[src/rtl/led_share_arbiter_if.sv]
// LED-bank sharing bus: requester side (REQ/PATTERN) and arbiter side (GNT/DATA/TICK/STATE).
// REQ is a level request with no ready/ack phase; GNT is the only acknowledgement. It is one-hot or zero.
interface led_share_arbiter_if #(
    parameter int N_REQ = 4
);
    logic [N_REQ-1:0]   REQ;
    logic [4*N_REQ-1:0] PATTERN;
    logic [N_REQ-1:0]   GNT;
    logic [3:0]         DATA;
    logic               TICK;
    logic [1:0]         STATE;   // debug view of the arbiter FSM

    modport master (
        output REQ, PATTERN,
        input  GNT, DATA, TICK, STATE
    );

    modport slave (
        input  REQ, PATTERN,
        output GNT, DATA, TICK, STATE
    );
endinterface

[src/rtl/led_share_arbiter.sv]
// Round-robin owner of the 4-bit LED bank with a minimum dwell in prescaler ticks
// and a one-tick blank gap between different owners.
module led_share_arbiter #(
    parameter int         N_REQ          = 4,
    parameter int         PRESCALE_WIDTH = 24,
    parameter int         DWELL_TICKS    = 4,
    parameter logic [3:0] IDLE_PATTERN   = 4'b0000,
    parameter logic [3:0] GAP_PATTERN    = 4'b0000
) (
    input logic                CLK,
    input logic                RSTN,
    led_share_arbiter_if.slave bus
);
    localparam int PTR_W = (N_REQ > 1) ? $clog2(N_REQ) : 1;
    localparam int DW_W  = (DWELL_TICKS > 1) ? $clog2(DWELL_TICKS) : 1;

    typedef enum logic [1:0] {
        ST_IDLE = 2'd0,
        ST_HOLD = 2'd1,
        ST_GAP  = 2'd2
    } state_t;

    state_t                    state;
    logic [PRESCALE_WIDTH-1:0] cnt;
    logic                      tick;
    logic [N_REQ-1:0]          gnt;
    logic [3:0]                data;
    logic [PTR_W-1:0]          ptr;
    logic [DW_W-1:0]           dwell;
    logic                      fresh;   // first cycle of a grant: its TICK is not counted

    logic                      pick_found;
    logic [PTR_W-1:0]          pick_idx;
    logic [PTR_W+1:0]          pick_base;
    logic [PTR_W+1:0]          own_base;
    logic [N_REQ-1:0]          pick_onehot;
    logic                      others_req;
    logic                      owner_req;
    logic                      last_tick;

    // Free-running prescaler; TICK is the registered all-ones decode.
    always_ff @(posedge CLK) begin
        if (!RSTN) begin
            cnt  <= '0;
            tick <= 1'b0;
        end else begin
            cnt  <= cnt + 1'b1;
            tick <= &cnt;
        end
    end

    always_comb begin : rr_pick
        int j;
        pick_found = 1'b0;
        pick_idx   = '0;
        j          = 0;
        for (int k = 1; k <= N_REQ; k++) begin
            j = int'(ptr) + k;
            if (j >= N_REQ) j = j - N_REQ;
            if (!pick_found && bus.REQ[j]) begin
                pick_found = 1'b1;
                pick_idx   = PTR_W'(j);
            end
        end
    end

    // While holding, the pointer equals the owner, so it doubles as the owner index.
    assign pick_base   = {pick_idx, 2'b00};
    assign own_base    = {ptr, 2'b00};
    assign pick_onehot = {{(N_REQ-1){1'b0}}, 1'b1} << pick_idx;
    assign others_req  = |(bus.REQ & ~gnt);
    assign owner_req   = |(bus.REQ & gnt);
    assign last_tick   = (dwell == DW_W'(DWELL_TICKS - 1));

    always_ff @(posedge CLK) begin
        if (!RSTN) begin
            state <= ST_IDLE;
            gnt   <= '0;
            data  <= IDLE_PATTERN;
            ptr   <= PTR_W'(N_REQ - 1);
            dwell <= '0;
            fresh <= 1'b0;
        end else begin
            fresh <= 1'b0;
            case (state)
                ST_IDLE: begin
                    if (pick_found) begin
                        state <= ST_HOLD;
                        gnt   <= pick_onehot;
                        data  <= bus.PATTERN[pick_base +: 4];
                        ptr   <= pick_idx;
                        dwell <= '0;
                        fresh <= 1'b1;
                    end
                end
                ST_HOLD: begin
                    if (tick && !fresh) begin
                        if (last_tick) begin
                            dwell <= '0;
                            if (others_req) begin
                                state <= ST_GAP;
                                gnt   <= '0;
                                data  <= GAP_PATTERN;
                            end else if (owner_req) begin
                                data  <= bus.PATTERN[own_base +: 4];
                                fresh <= 1'b1;
                            end else begin
                                state <= ST_IDLE;
                                gnt   <= '0;
                                data  <= IDLE_PATTERN;
                            end
                        end else begin
                            dwell <= dwell + 1'b1;
                        end
                    end
                end
                ST_GAP: begin
                    if (tick) begin
                        if (pick_found) begin
                            state <= ST_HOLD;
                            gnt   <= pick_onehot;
                            data  <= bus.PATTERN[pick_base +: 4];
                            ptr   <= pick_idx;
                            dwell <= '0;
                            fresh <= 1'b1;
                        end else begin
                            state <= ST_IDLE;
                            data  <= IDLE_PATTERN;
                        end
                    end
                end
                default: begin
                    state <= ST_IDLE;
                    gnt   <= '0;
                    data  <= IDLE_PATTERN;
                end
            endcase
        end
    end

    assign bus.GNT   = gnt;
    assign bus.DATA  = data;
    assign bus.TICK  = tick;
    assign bus.STATE = state;

    a_gnt_onehot0: assert property (@(posedge CLK) $onehot0(gnt));
    a_hold_owned:  assert property (@(posedge CLK) disable iff (!RSTN)
                                    (state == ST_HOLD) |-> (gnt != '0));
endmodule
[src/flat_wrapper.sv]
// flat-port wrapper written by rule: the top's interface ports become plain ports
module led_share_arbiter_flat 
#(
    parameter int         N_REQ          = 4,
    parameter int         PRESCALE_WIDTH = 24,
    parameter int         DWELL_TICKS    = 4,
    parameter logic [3:0] IDLE_PATTERN   = 4'b0000,
    parameter logic [3:0] GAP_PATTERN    = 4'b0000
)
  (CLK, RSTN, bus_REQ, bus_PATTERN, bus_GNT, bus_DATA, bus_TICK, bus_STATE);
  led_share_arbiter_if #(.N_REQ(N_REQ)) bus_i ();
  input logic CLK;
  input logic RSTN;
  input wire logic [$bits(bus_i.REQ)-1:0] bus_REQ;
  input wire logic [$bits(bus_i.PATTERN)-1:0] bus_PATTERN;
  output wire logic [$bits(bus_i.GNT)-1:0] bus_GNT;
  output wire logic [$bits(bus_i.DATA)-1:0] bus_DATA;
  output wire logic [$bits(bus_i.TICK)-1:0] bus_TICK;
  output wire logic [$bits(bus_i.STATE)-1:0] bus_STATE;
  assign bus_i.REQ = bus_REQ;
  assign bus_i.PATTERN = bus_PATTERN;
  assign bus_GNT = bus_i.GNT;
  assign bus_DATA = bus_i.DATA;
  assign bus_TICK = bus_i.TICK;
  assign bus_STATE = bus_i.STATE;
  led_share_arbiter #(.N_REQ(N_REQ), .PRESCALE_WIDTH(PRESCALE_WIDTH), .DWELL_TICKS(DWELL_TICKS), .IDLE_PATTERN(IDLE_PATTERN), .GAP_PATTERN(GAP_PATTERN)) u_core (.CLK(CLK), .RSTN(RSTN), .bus(bus_i));
endmodule
[config.mk]
export PLATFORM = asap7
export DESIGN_NAME = led_share_arbiter_flat
export DESIGN_NICKNAME = d
export VERILOG_FILES = /design/src/rtl/led_share_arbiter_if.sv /design/src/rtl/led_share_arbiter.sv /design/src/flat_wrapper.sv
export SDC_FILE = /design/constraint.sdc
export NUM_CORES = 1
export LEC_CHECK = 0
export ABC_AREA = 1
export BUFFER_PORTS_ARGS = -buffer_cell BUFx2_ASAP7_75t_R
export CAP_MARGIN = 10
export CORE_ASPECT_RATIO = 0.5
export CORE_MARGIN = 1
export CORE_UTILIZATION = 54
export CORNER = BC
export DETAILED_ROUTE_END_ITERATION = 12
export GPL_ROUTABILITY_DRIVEN = 0
export PLACE_DENSITY = 0.87
export SYNTH_ARGS = -nofsm -noshare
export SYNTH_HDL_FRONTEND = slang
export SYNTH_SLANG_ARGS = --single-unit
export TNS_END_PERCENT = 10
[constraint.sdc]
# times in ps, capacitances in fF
create_clock -name CLK -period 200 [get_ports CLK]
set_input_delay 20 -clock CLK [delete_from_list [all_inputs] [get_ports CLK]]
set_output_delay 20 -clock CLK [all_outputs]
set_load 3 [all_outputs]
==> summary.md, run 1 <==
| Metric | Value |
|---|---|
| Clock Tree Buf Depth | `2` |
| M2 Use GR | `between 10% and 20%` |
| #FFs+latches synth | `40` |
| Area grow syn2layout | `21.5%` |
| Area leader, netlist | `DFFHQNx1` |
| Pins over their slew limit | `0` |
| Number of distinct library cells after synthesis | `31` |
| Via count | `about 3100` |
| Crit path DAT | `~260 ps` |
| Critical Path RT | `between 200 and 250 ps` |
| Element type at the critical path start | `register` |
| Number of diodes | `0` |
| Placed instance area | `~46 um^2` |
| Reg2Reg Depth | `12` |
| Failing checks | `negative setup slack` |
| Clock Pin Slew Worst Setup and Hold Paths | `18 ps` |
| Total power | `approximately 2000 uW` |
| Worst-Margin Slew | `just under 50 ps` |
| HP Start | `RSTN` |
| Largest net degree at the start of global routing | `25` |
| End of the worst hold path | `u_core.cnt[19]$_SDFF_PN0_` |
| R2R setup slack | `-26 ps` |
| Outcome | `finished with violations` |
| Chip Width | `14.1 um` |
| CTS Root Cell | `BUFx4` |
| M4 GRT Util | `under 10%` |
| Area contributors post-synth | `DFFHQNx1 (29%), OAI21x1 (11%), NAND2x1 (9.3%), AOI21x1 (7.3%), NOR2x1 (6.2%)` |
| Power Dens Cells | `approximately 41000 nW/um^2` |
| Leakage | `0.0303 uW` |
| Slew HR | `between 80% and 90%` |
| CP Launch Point | `u_core.ptr[0]$_SDFFE_PN1P_` |
| Busiest metal layer after global routing | `M2` |
| Cell Count Post-Placement | `between 400 and 500` |
| Global Route M3 Usage | `between 10% and 20%` |
| Clock Sinks | `40` |
| CTS tree | `built` |
| IO buf count | `32` |
| H-tree depth | `2` |
| TritonRoute pass-1 iters | `4` |
| Hpwl dp | `601 um` |
| Die area | `~110 um^2` |
| Synthesized area | `39.7 um^2` |
| Drt via density | `around 6.7` |
| Clock Latency Late Sink | `between 40 and 50 ps` |
| Core footprint | `71.9 um^2` |
| WHS Path Cells | `4` |
| Die height | `between 8 and 9 um` |
| Worst path cell trace | `BUFx6f, XNOR2x1, INVx2, NOR2x1, NOR2x2, NAND2x2, AOI21x1, BUFx6f, OAI21x1, AOI21x1, OAI21x1, AOI21x1` |
| M3 routed WL | `slightly below 400 um` |
| Worst slack, placed | `-26.3 ps` |
| CP Class | `reg2reg` |
| DRC | `0` |
| Initial Utilization | `approximately 55%` |
| CP endpoint kind | `register` |
| # rows | `22` |
| Max cap viols | `0` |
| Cell repeated most along the worst path | `AOI21x1` |
| Final hold vios | `0` |
| RSZ-0062 raised after global routing | `true` |
| Mean cell area of the mapped netlist | `0.117 um^2` |
| Cell area after layout | `slightly below 50 um^2` |
| Setup violators final | `14` |
| Routed wire length | `757 um` |
| ANT nets after route | `0` |
| WL M4 | `52 um` |
| Critical path's largest stage delay | `~40 ps` |
| FMAX | `4420 MHz` |
| Share of the synthesized area in the top cell type | `approximately 29%` |
| Synth Instances | `340` |
| Setup Skew | `2.76 ps` |
| R2r startpoint | `u_core.ptr[0]$_SDFFE_PN1P_` |
| Routed wire per std cell | `1.64 um` |
| Slowest library cell on the worst path | `DFFHQNx1` |
| Post-synthesis sequential area ratio | `29.4%` |
| Peak VDD IR | `17.2 mV` |
| Vias in the first global route | `slightly above 3000` |
| CTS Buf Count | `5` |
| Min setup slack post-route | `-26.1 ps` |
| Gr usage total | `about 8.5%` |
| WL M2 | `roughly 270 um` |
| Syn nets | `around 360` |
| Ports | `33` |
| First-pass GRT wire length | `around 1.3 mm` |
| Min Tclk post-route | `226 ps` |
| Cell Count, Final, Fillers Out | `462` |
| DR iter-0 viols | `just under 60` |
| WHS | `about 7 ps` |
| Crit Path Max Fanout | `11` |
| Synth warn | `1` |
| # nets final | `439` |
| GR Overflow Total | `0` |
| Crit Reg-Reg Endpoint | `u_core.bus.DATA[0]$_SDFFE_PN0P_` |
| Fraction of layout cells with a size suffix above 1 | `approximately a third` |
| Worst hold path class | `in2reg` |
| Tcrit/Tclk final | `113%` |
[state kept, by name (all words and copies together), names as in the netlist]
register and flops:
u_core.bus.DATA 4, u_core.bus.STATE 2, u_core.bus.GNT 4, u_core.fresh 1
u_core.bus.TICK 1, u_core.ptr 2, u_core.cnt 24, u_core.dwell 2
[synth_stat cells]
library cell	instances
OR5x1	1
AND3x2	1
NAND3x1	2
NAND2x2	7
AOI21x1	25
INVx4	1
XNOR2x1	1
AO221x1	1
AND2x2	9
BUFx6f	1
AOI22x1	1
OR3x1	2
NOR2x1	28
INVx1	50
AO32x1	4
OR4x1	8
BUFx2	8
INVx2	1
DFFHQNx1	40
AO21x1	19
AND3x1	18
OA21x2	16
OAI21x1	37
BUFx12f	1
AO22x1	1
NOR3x1	2
AOI211x1	1
NAND2x1	42
OR2x2	1
OA211x2	3
NOR2x2	8
[how the worst max path moves through the flow]
stage / end / slack (ps) / depth (start not counted)
finish: u_core.bus.DATA[0]$_SDFFE_PN0P_ / -26 / 12
global route: u_core.bus.DATA[0]$_SDFFE_PN0P_ / -35 / 12
CTS: u_core.bus.DATA[0]$_SDFFE_PN0P_ / -21 / 12
detailed placement: u_core.bus.DATA[1]$_SDFFE_PN0P_ / -26 / 13
global placement: u_core.bus.DATA[1]$_SDFFE_PN0P_ / -23 / 13
floorplan: u_core.bus.GNT[3]$_SDFFE_PN0P_ / -27 / 10
[per-layer routing]
layer / vias up / part of all wire (%)
M7: - / 0
M4: 35 / 6.9
M6: 0 / 0
M3: 126 / 52
M5: 0 / 4.8
M1: 1276 / -
M2: 1662 / 36
[cells by family (layout without fill, tap and decap cells)]
group | Yosys count | count (layout) | synth area share (%)
flops | 40 | 40 | 29.4
xor+xnor | 1 | 1 | 0.441
simple gates | 129 | 129 | 31.8
buf+inv | 62 | 140 | 8.37
compound gates | 108 | 108 | 30.1
[power by group]
part	switching (uW)	leakage, uW	total (uW)	internal [uW]
sequential	25.3	0.00650	398	373
combinational	776	0.0228	1330	556
clock	101	0.000924	240	139
total	902	0.0303	1970	1070
[through the flow]
step	util, %	setup TNS (ps)
after floorplan	-	-237
after global placement	64.7	-198
after detailed placement	64.7	-245
after CTS	67.0	-153
after global routing	67.2	-310
final	67.2	-193
[critical path, delay by kind of cell (launching register included)]
| kind | cells | cell delay [ps] |
|---|---|---|
| AOI/OAI and AO/OA | 5 | 59 |
| xor gates and xnor gates | 1 | 26 |
| buffers and inverters | 3 | 52 |
| DFF | 1 | 39 |
| and+or+nand+nor | 3 | 37 |
[layout by cell type (no fill, tap or decap), types with 4 or more instances in the layout]
| cell | n |
|---|---|
| AO21x1 | 18 |
| NOR2x1 | 26 |
| BUFx3 | 41 |
| AND2x2 | 9 |
| OA21x2 | 16 |
| AOI21x1 | 25 |
| OAI21x1 | 37 |
| NAND2x1 | 42 |
| NAND2x2 | 7 |
| DFFHQNx1 | 40 |
| OR4x1 | 8 |
| AND3x1 | 18 |
| AO32x1 | 4 |
| BUFx2 | 33 |
| BUFx6f | 6 |
| BUFx4 | 5 |
| NOR2x2 | 10 |
| INVx1 | 48 |
[cell type report]
cell class / count / area, um^2
multi-input cells: 238 / 25.0
inverters: 52 / 2.36
flip-flops and latches: 40 / 11.7
repair buffers: 80 / 6.87
clock buffers: 8 / 1.09
fillers: 349 / 23.6
well taps: 44 / 1.28
[repair_timing]
| action | 4_1_cts | 5_1_grt |
|---|---|---|
| pin swaps | 13 | 5 |
| gates resized for setup | 6 | 0 |
| hold buffers | 1 | 0 |
| hold endpoints to repair | 1 | 0 |
| setup buffers | 2 | 1 |
| setup endpoints to repair | 13 | 16 |
(Power assumes the default switching activity.)
==> run 2, diff against run 1 <==
--- a/config.mk
+++ b/config.mk
@@ -14,6 +14,7 @@
 export CORNER = BC
 export DETAILED_ROUTE_END_ITERATION = 12
 export GPL_ROUTABILITY_DRIVEN = 0
+export MAX_ROUTING_LAYER = M5
 export PLACE_DENSITY = 0.87
 export SYNTH_ARGS = -nofsm -noshare
 export SYNTH_HDL_FRONTEND = slang
==> run 2 against run 1 <==
  * The run still ends with negative setup slack unresolved
  * Maximum frequency rose by 0.88%
  * Power fell by 1.1%
  * Die area is the same
  * Clock-buffer cell count is 1 lower
  * Routed wire length is 1.2% lower
  * Combinational power barely moved
  * Critical endpoint is now u_core.bus.DATA[2]$_SDFFE_PN0P_
  * Largest cell class unchanged
==> summary.md, run 2 (synthesis results as in run 1) <==
| Metric | Value |
|---|---|
| WP buf/inv | `3 (unchanged)` |
| Setup violators final | `13 (was 14)` |
| Worst path cell trace | `BUFx6f, BUFx3, NAND2x1, NAND2x1, NOR2x1, NOR2x2, NAND2x2, AOI21x1, BUFx6f, OAI21x1, AOI21x1, OAI21x1, AOI21x1 (was BUFx6f, XNOR2x1, INVx2, NOR2x1, NOR2x2, NAND2x2, AOI21x1, BUFx6f, OAI21x1, AOI21x1, OAI21x1, AOI21x1)` |
| TritonRoute pass-1 iters | `3 (was 4)` |
| Outcome | `finished with violations (unchanged)` |
| Gr usage total | `11.2% (was 8.49%)` |
| Largest net degree at the start of global routing | `25 (unchanged)` |
| Slew HR | `85.1% (was 84.8%)` |
| Element type at the critical path start | `register (unchanged)` |
| Worst-Margin Slew | `47.7 ps (was 48.8 ps)` |
| R2r startpoint | `u_core.ptr[0]$_SDFFE_PN1P_ (unchanged)` |
| Failing checks | `negative setup slack (unchanged)` |
| Min Tclk post-route | `224 ps (was 226 ps)` |
| DRC | `0 (unchanged)` |
| CTS Root Cell | `BUFx4 (unchanged)` |
| FMAX | `4460 MHz (was 4420 MHz)` |
| Vias in the first global route | `3053 (was 3048)` |
| Critical Path RT | `233 ps (was 234 ps)` |
| WHS | `6.12 ps (was 7.21 ps)` |
| Area grow syn2layout | `21.4% (was 21.5%)` |
| HP Start | `RSTN (unchanged)` |
| Worst hold path class | `in2reg (unchanged)` |
| Die height | `8.06 um (unchanged)` |
| Initial Utilization | `55.3% (unchanged)` |
| Crit path DAT | `257 ps (was 260 ps)` |
| Peak VDD IR | `15.3 mV (was 17.2 mV)` |
| Drt via density | `6.71 (about the same)` |
| Pins over their slew limit | `0 (unchanged)` |
| Tcrit/Tclk final | `112% (was 113%)` |
| CP delay by family, top | `compound AO/OA/AOI/OAI gates (unchanged)` |
| GR Overflow Total | `0 (unchanged)` |
| Clock Sinks | `40 (unchanged)` |
| Min setup slack post-route | `-24.1 ps (was -26.1 ps)` |
| Setup Skew | `2.58 ps (was 2.76 ps)` |
| Max reg flops | `24 (unchanged)` |
| Core footprint | `71.9 um^2 (unchanged)` |
| CP Launch Point | `u_core.ptr[0]$_SDFFE_PN1P_ (unchanged)` |
| Chip Width | `14.1 um (unchanged)` |
| ANT nets after route | `0 (unchanged)` |
| IO buf count | `32 (unchanged)` |
| Ports | `33 (unchanged)` |
| Routed wire per std cell | `1.62 um (was 1.64 um)` |
| First-pass GRT wire length | `1.30 mm (was 1.29 mm)` |
| Die area | `114 um^2 (unchanged)` |
| Clock Pin Slew Worst Setup and Hold Paths | `17 ps (was 18 ps)` |
| Number of fill cells | `321 (was 349)` |
| # nets final | `440 (was 439)` |
| Routed wire length | `748 um (was 757 um)` |
| CTS Buf Count | `5 (unchanged)` |
| Power Dens Cells | `40400 nW/um^2 (was 40800 nW/um^2)` |
| Max cap viols | `0 (unchanged)` |
| Hpwl dp | `599 um (was 601 um)` |
| Placed instance area | `46.5 um^2 (unchanged)` |
| RSZ-0062 raised after global routing | `true (unchanged)` |
| Fraction of layout cells with a size suffix above 1 | `34.4% (was 33.7%)` |
| Critical path's largest stage delay | `40 ps (was 39 ps)` |
| Via count | `3108 (was 3099)` |
| Slowest library cell on the worst path | `DFFHQNx1 (unchanged)` |
| Most frequent cells in the layout | `INVx1 (47), NAND2x1 (42), BUFx3 (42) (was INVx1 (48), NAND2x1 (42), BUFx3 (41))` |
| Number of diodes | `0 (unchanged)` |
| Clock Tree Buf Depth | `2 (unchanged)` |
| DR iter-0 viols | `51 (was 58)` |
| Leakage | `0.0302 uW (was 0.0303 uW)` |
| Commonest non-fill, non-tap cell in the layout | `INVx1 (unchanged)` |
| Cell area after layout | `48.2 um^2 (was 48.3 um^2)` |
| CP Class | `reg2reg (unchanged)` |
| Cell repeated most along the worst path | `AOI21x1 (unchanged)` |
| CP endpoint kind | `register (unchanged)` |
| # rows | `22 (unchanged)` |
| Crit Path Max Fanout | `11 (unchanged)` |
| Clock Latency Late Sink | `42 ps (about the same)` |
| CTS tree | `built (unchanged)` |
| Final hold vios | `0 (unchanged)` |
| H-tree depth | `2 (unchanged)` |
| Largest Register | `u_core.cnt (unchanged)` |
## run 2: changes by cell type in the layout (fill, tap and decap cells not counted), sizes merged
cell / previous run / this run
INV: 52 / 53
## run 2: worst paths after layout
kind / end / slack, ps / cells past startpoint
max: u_core.bus.DATA[2]$_SDFFE_PN0P_ / -24 / 13
min: u_core.cnt[19]$_SDFF_PN0_ / 6 / 4
max reg2reg: u_core.bus.DATA[2]$_SDFFE_PN0P_ / -24 / 13
min reg2reg: u_core.cnt[22]$_SDFF_PN0_ / 37 / 1
## run 2: metrics by stage
step | std cells | total power [uW] | util [%] | TNS [ps] | setup slack, ps
finish | 463 | 1950 | 67.1 | -180 | -24.1
global route | 463 | 2010 | 67.1 | -281 | -30.3
CTS | 462 | 1920 | 66.8 | -154 | -19.8
detailed placement | 450 | 1680 | 64.7 | -246 | -26.5
global placement | 450 | 1660 | 64.7 | -200 | -22.7
floorplan | 340 | 1400 | - | -237 | -26.7
## run 2: metal layers
metal | vias up | wire length [um] | global-route usage, %
M7 | - | 0 | -
M6 | 0 | 0 | -
M5 | 0 | 27 | 2.60
M4 | 36 | 57 | 1.88
M3 | 163 | 400 | 19.0
M2 | 1631 | 263 | 17.9
M1 | 1278 | - | -
## run 2: power by group
part	switching (uW)	total [uW]	internal (uW)
clock network	98.1	201	103
registers	25.8	399	373
logic	783	1350	566
## run 2: layout make-up
| cell class | count | area, um^2 | share of cell area, % |
|---|---|---|---|
| Sequential cell | 40 | 11.7 | 24.2 |
| Clock inverter | 1 | 0.0729 | 0.151 |
| Tap cell | 44 | 1.28 | 2.66 |
| Clock buffer | 7 | 0.816 | 1.69 |
| Multi-Input combinational cell | 238 | 25.0 | 52.0 |
| Timing Repair Buffer | 81 | 6.95 | 14.4 |
| Inverter | 52 | 2.38 | 4.93 |
## run 2: worst register-to-register path, stage by stage (launching register included)
cell and delay, ps:
DFFHQNx1 40, BUFx6f 19, BUFx3 16, NAND2x1 7, NAND2x1 15, NOR2x1 15, NOR2x2 12, NAND2x2 10
AOI21x1 19, BUFx6f 20, OAI21x1 12, AOI21x1 12, OAI21x1 9, AOI21x1 10
## run 2: repair_timing
item,4_1_cts,5_1_grt
pin swaps,3,13
setup buffers,3,1
hold endpoints to repair,1,0
resized for setup,6,2
hold buffers,1,0
endpoints found under the setup margin,13,16
==> run 3, diff against run 2 <==
--- a/config.mk
+++ b/config.mk
@@ -19,4 +19,3 @@
 export SYNTH_ARGS = -nofsm -noshare
 export SYNTH_HDL_FRONTEND = slang
 export SYNTH_SLANG_ARGS = --single-unit
-export TNS_END_PERCENT = 10
==> run 3 against run 2 <==
  * The flow still finishes with violations (negative setup slack)
  * Largest cell class unchanged
  * Highest routed layer unchanged
  * Sequential share of layout area down 0.63 points
  * Non-clock buffer count is the same
  * Register-to-register slack lost 6 ps
  * Via count is 1.3% higher
  * Clock-buffer cell count is 2 lower
  * Clock skew increased by 0.12 ps
  * Setup slack worse by 5.9 ps
  * Maximum frequency is 2.6% lower
  * Final cell count unchanged
==> summary.md, run 3 (synthesis results as in run 1) <==
| Metric | Value |
|---|---|
| Psw | `970 uW (was 907 uW)` |
| Fin Setup TNS | `-312 ps (was -180 ps)` |
| Gr usage total | `11.9% (was 11.2%)` |
| Fraction of layout cells with a size suffix above 1 | `38.2% (was 34.4%)` |
| Critical Path RT | `235 ps (was 233 ps)` |
| Worst hold path class | `in2reg (unchanged)` |
| Most frequent cells in the layout | `INVx1 (46), DFFHQNx1 (40), BUFx3 (39) (was INVx1 (47), NAND2x1 (42), BUFx3 (42))` |
| First-pass GRT wire length | `1.38 mm (was 1.30 mm)` |
| WL M4 | `49 um (was 57 um)` |
| Comb pwr share | `71.1% (was 69.2%)` |
| Peak VDD IR | `16.1 mV (was 15.3 mV)` |
| Sequential power share | `19.7% (was 20.5%)` |
| Setup violators final | `14 (was 13)` |
| Slew HR | `83.3% (was 85.1%)` |
| WHS Path Cells | `3 (was 4)` |
| CTS Buf Count | `5 (unchanged)` |
| CTS Root Cell | `BUFx4 (unchanged)` |
| Via count | `3148 (was 3108)` |
| Slowest library cell on the worst path | `DFFHQNx1 (unchanged)` |
| Crit Path Max Fanout | `8 (was 11)` |
| Cell repeated most along the worst path | `NOR2x1 (was AOI21x1)` |
| ANT nets after route | `0 (unchanged)` |
| Number of diodes | `0 (unchanged)` |
| Min Tclk post-route | `230 ps (was 224 ps)` |
| Cts hold-fix bufs | `0 (was 1)` |
| Initial Utilization | `55.3% (unchanged)` |
| Clock Sinks | `40 (unchanged)` |
| Worst path cell trace | `BUFx6f, BUFx6f, NAND2x2, NAND2x2, NOR2x1, NOR2x1, NOR2x1, BUFx3, NOR2x2, OAI21x1, AOI21x1, OAI21x1, AOI21x1 (was BUFx6f, BUFx3, NAND2x1, NAND2x1, NOR2x1, NOR2x2, NAND2x2, AOI21x1, BUFx6f, OAI21x1, AOI21x1, OAI21x1, AOI21x1)` |
| RSZ-0062 raised after global routing | `true (unchanged)` |
| Tcrit/Tclk final | `115% (was 112%)` |
| Drt via density | `6.80 (was 6.71)` |
| Area grow syn2layout | `24.6% (was 21.4%)` |
| CP Launch Point | `u_core.ptr[0]$_SDFFE_PN1P_ (unchanged)` |
| FMAX | `4350 MHz (was 4460 MHz)` |
| Pint | `1050 uW (was 1040 uW)` |
| CTS tree | `built (unchanged)` |
| # nets final | `440 (unchanged)` |
| R2R setup slack | `-30 ps (was -24 ps)` |
| Crit path DAT | `265 ps (was 257 ps)` |
| Worst-Margin Slew | `53.3 ps (was 47.7 ps)` |
| Pins over their slew limit | `0 (unchanged)` |
| HP Start | `RSTN (unchanged)` |
| DRC | `0 (unchanged)` |
| Largest Register | `u_core.cnt (unchanged)` |
| Outcome | `finished with violations (unchanged)` |
| M3 routed WL | `437 um (was 400 um)` |
| Routed wire per std cell | `1.71 um (was 1.62 um)` |
| WL M2 | `273 um (was 263 um)` |
| Commonest non-fill, non-tap cell in the layout | `INVx1 (unchanged)` |
| Clock power share | `9.2% (was 10.3%)` |
| Largest net degree at the start of global routing | `25 (unchanged)` |
| H-tree depth | `2 (unchanged)` |
| Chip Width | `14.1 um (unchanged)` |
| Max cap viols | `0 (unchanged)` |
| Core footprint | `71.9 um^2 (unchanged)` |
| R2r startpoint | `u_core.ptr[0]$_SDFFE_PN1P_ (unchanged)` |
| Min setup slack post-route | `-30.0 ps (was -24.1 ps)` |
| Critical path's largest stage delay | `47 ps (was 40 ps)` |
| Final hold vios | `0 (unchanged)` |
| Reg2Reg Depth | `13 (unchanged)` |
| Clock Latency Late Sink | `43 ps (was 42 ps)` |
| Routed wire length | `793 um (was 748 um)` |
| Ports | `33 (unchanged)` |
| Setup Skew | `2.70 ps (was 2.58 ps)` |
| IO buf count | `32 (unchanged)` |
| Element type at the critical path start | `register (unchanged)` |
| Vias in the first global route | `3173 (was 3053)` |
| Max reg flops | `24 (unchanged)` |
| CP endpoint kind | `register (unchanged)` |
| # rows | `22 (unchanged)` |
| TritonRoute pass-1 iters | `4 (was 3)` |
| Die area | `114 um^2 (unchanged)` |
| DR iter-0 viols | `50 (was 51)` |
| Final Core Density | `68.9% (was 67.1%)` |
| Die height | `8.06 um (unchanged)` |
| CP Class | `reg2reg (unchanged)` |
| Clock Pin Slew Worst Setup and Hold Paths | `20 ps (was 17 ps)` |
| Clock Tree Buf Depth | `2 (unchanged)` |
| Switching Fraction | `48.0% (was 46.5%)` |
| Leakage | `0.0315 uW (was 0.0302 uW)` |
| Hpwl dp | `630 um (was 599 um)` |
| GR Overflow Total | `0 (unchanged)` |
| Power Dens Cells | `40800 nW/um^2 (was 40400 nW/um^2)` |
| Failing checks | `negative setup slack (unchanged)` |
-- run 3: path summary, 6_finish.rpt --
kind                                endpoint
max          u_core.bus.DATA[3]$_SDFFE_PN0P_
min           u_core.bus.GNT[0]$_SDFFE_PN0P_
max reg2reg  u_core.bus.DATA[3]$_SDFFE_PN0P_
min reg2reg        u_core.cnt[22]$_SDFF_PN0_
-- run 3: cell type report --
type,count,area [um^2]
flip-flops and latches,40,11.7
fillers,324,22.4
clock buffers,5,0.510
multi-input cells,238,26.1
repair buffers,81,7.20
inverters,52,2.45
clock inverters,3,0.277
well taps,44,1.28
-- run 3: repair_timing --
item / 4_1_cts / 5_1_grt
gates cloned: 1 / 0
resized for setup: 21 / 9
setup buffers: 4 / 0
endpoints found under the setup margin: 14 / 14
pin swaps: 22 / 21
-- run 3: metal layers --
layer	global-route usage (%)	part of all wire (%)
M2	18.3	34
M3	20.9	55
M4	1.66	6.2
M5	2.86	4.0
M6	-	0
M7	-	0
-- run 3: power by group through the flow --
stage               Combinational (uW)  Sequential, uW  Clock (uW)
finish                            1440             398         185
global route                      1480             400         194
CTS                               1400             398         186
detailed placement                1300             409           0
global placement                  1280             408           0
floorplan                         1010             406           0
-- run 3: per-stage QoR --
stage	hold WS (ps)	setup slack [ps]	cells	total power, uW	instance area [um^2]
2_1_floorplan	35.2	-26.7	340	1420	40.1
3_3_place_gp	35.9	-26.4	450	1690	46.9
3_5_place_dp	36.3	-30.4	450	1710	46.9
4_1_cts	4.16	-26.7	463	1990	49.1
5_1_grt	5.29	-38.0	463	2080	49.5
6_report	3.85	-30.0	463	2020	49.5
-- run 3: critical path, delay by kind of cell (launching register included) --
| kind | cells | cell delay [ps] |
|---|---|---|
| AO/OA/AOI/OAI | 4 | 42 |
| buffers and inverters | 3 | 52 |
| flip-flops | 1 | 47 |
| AND/OR/NAND/NOR | 6 | 77 |
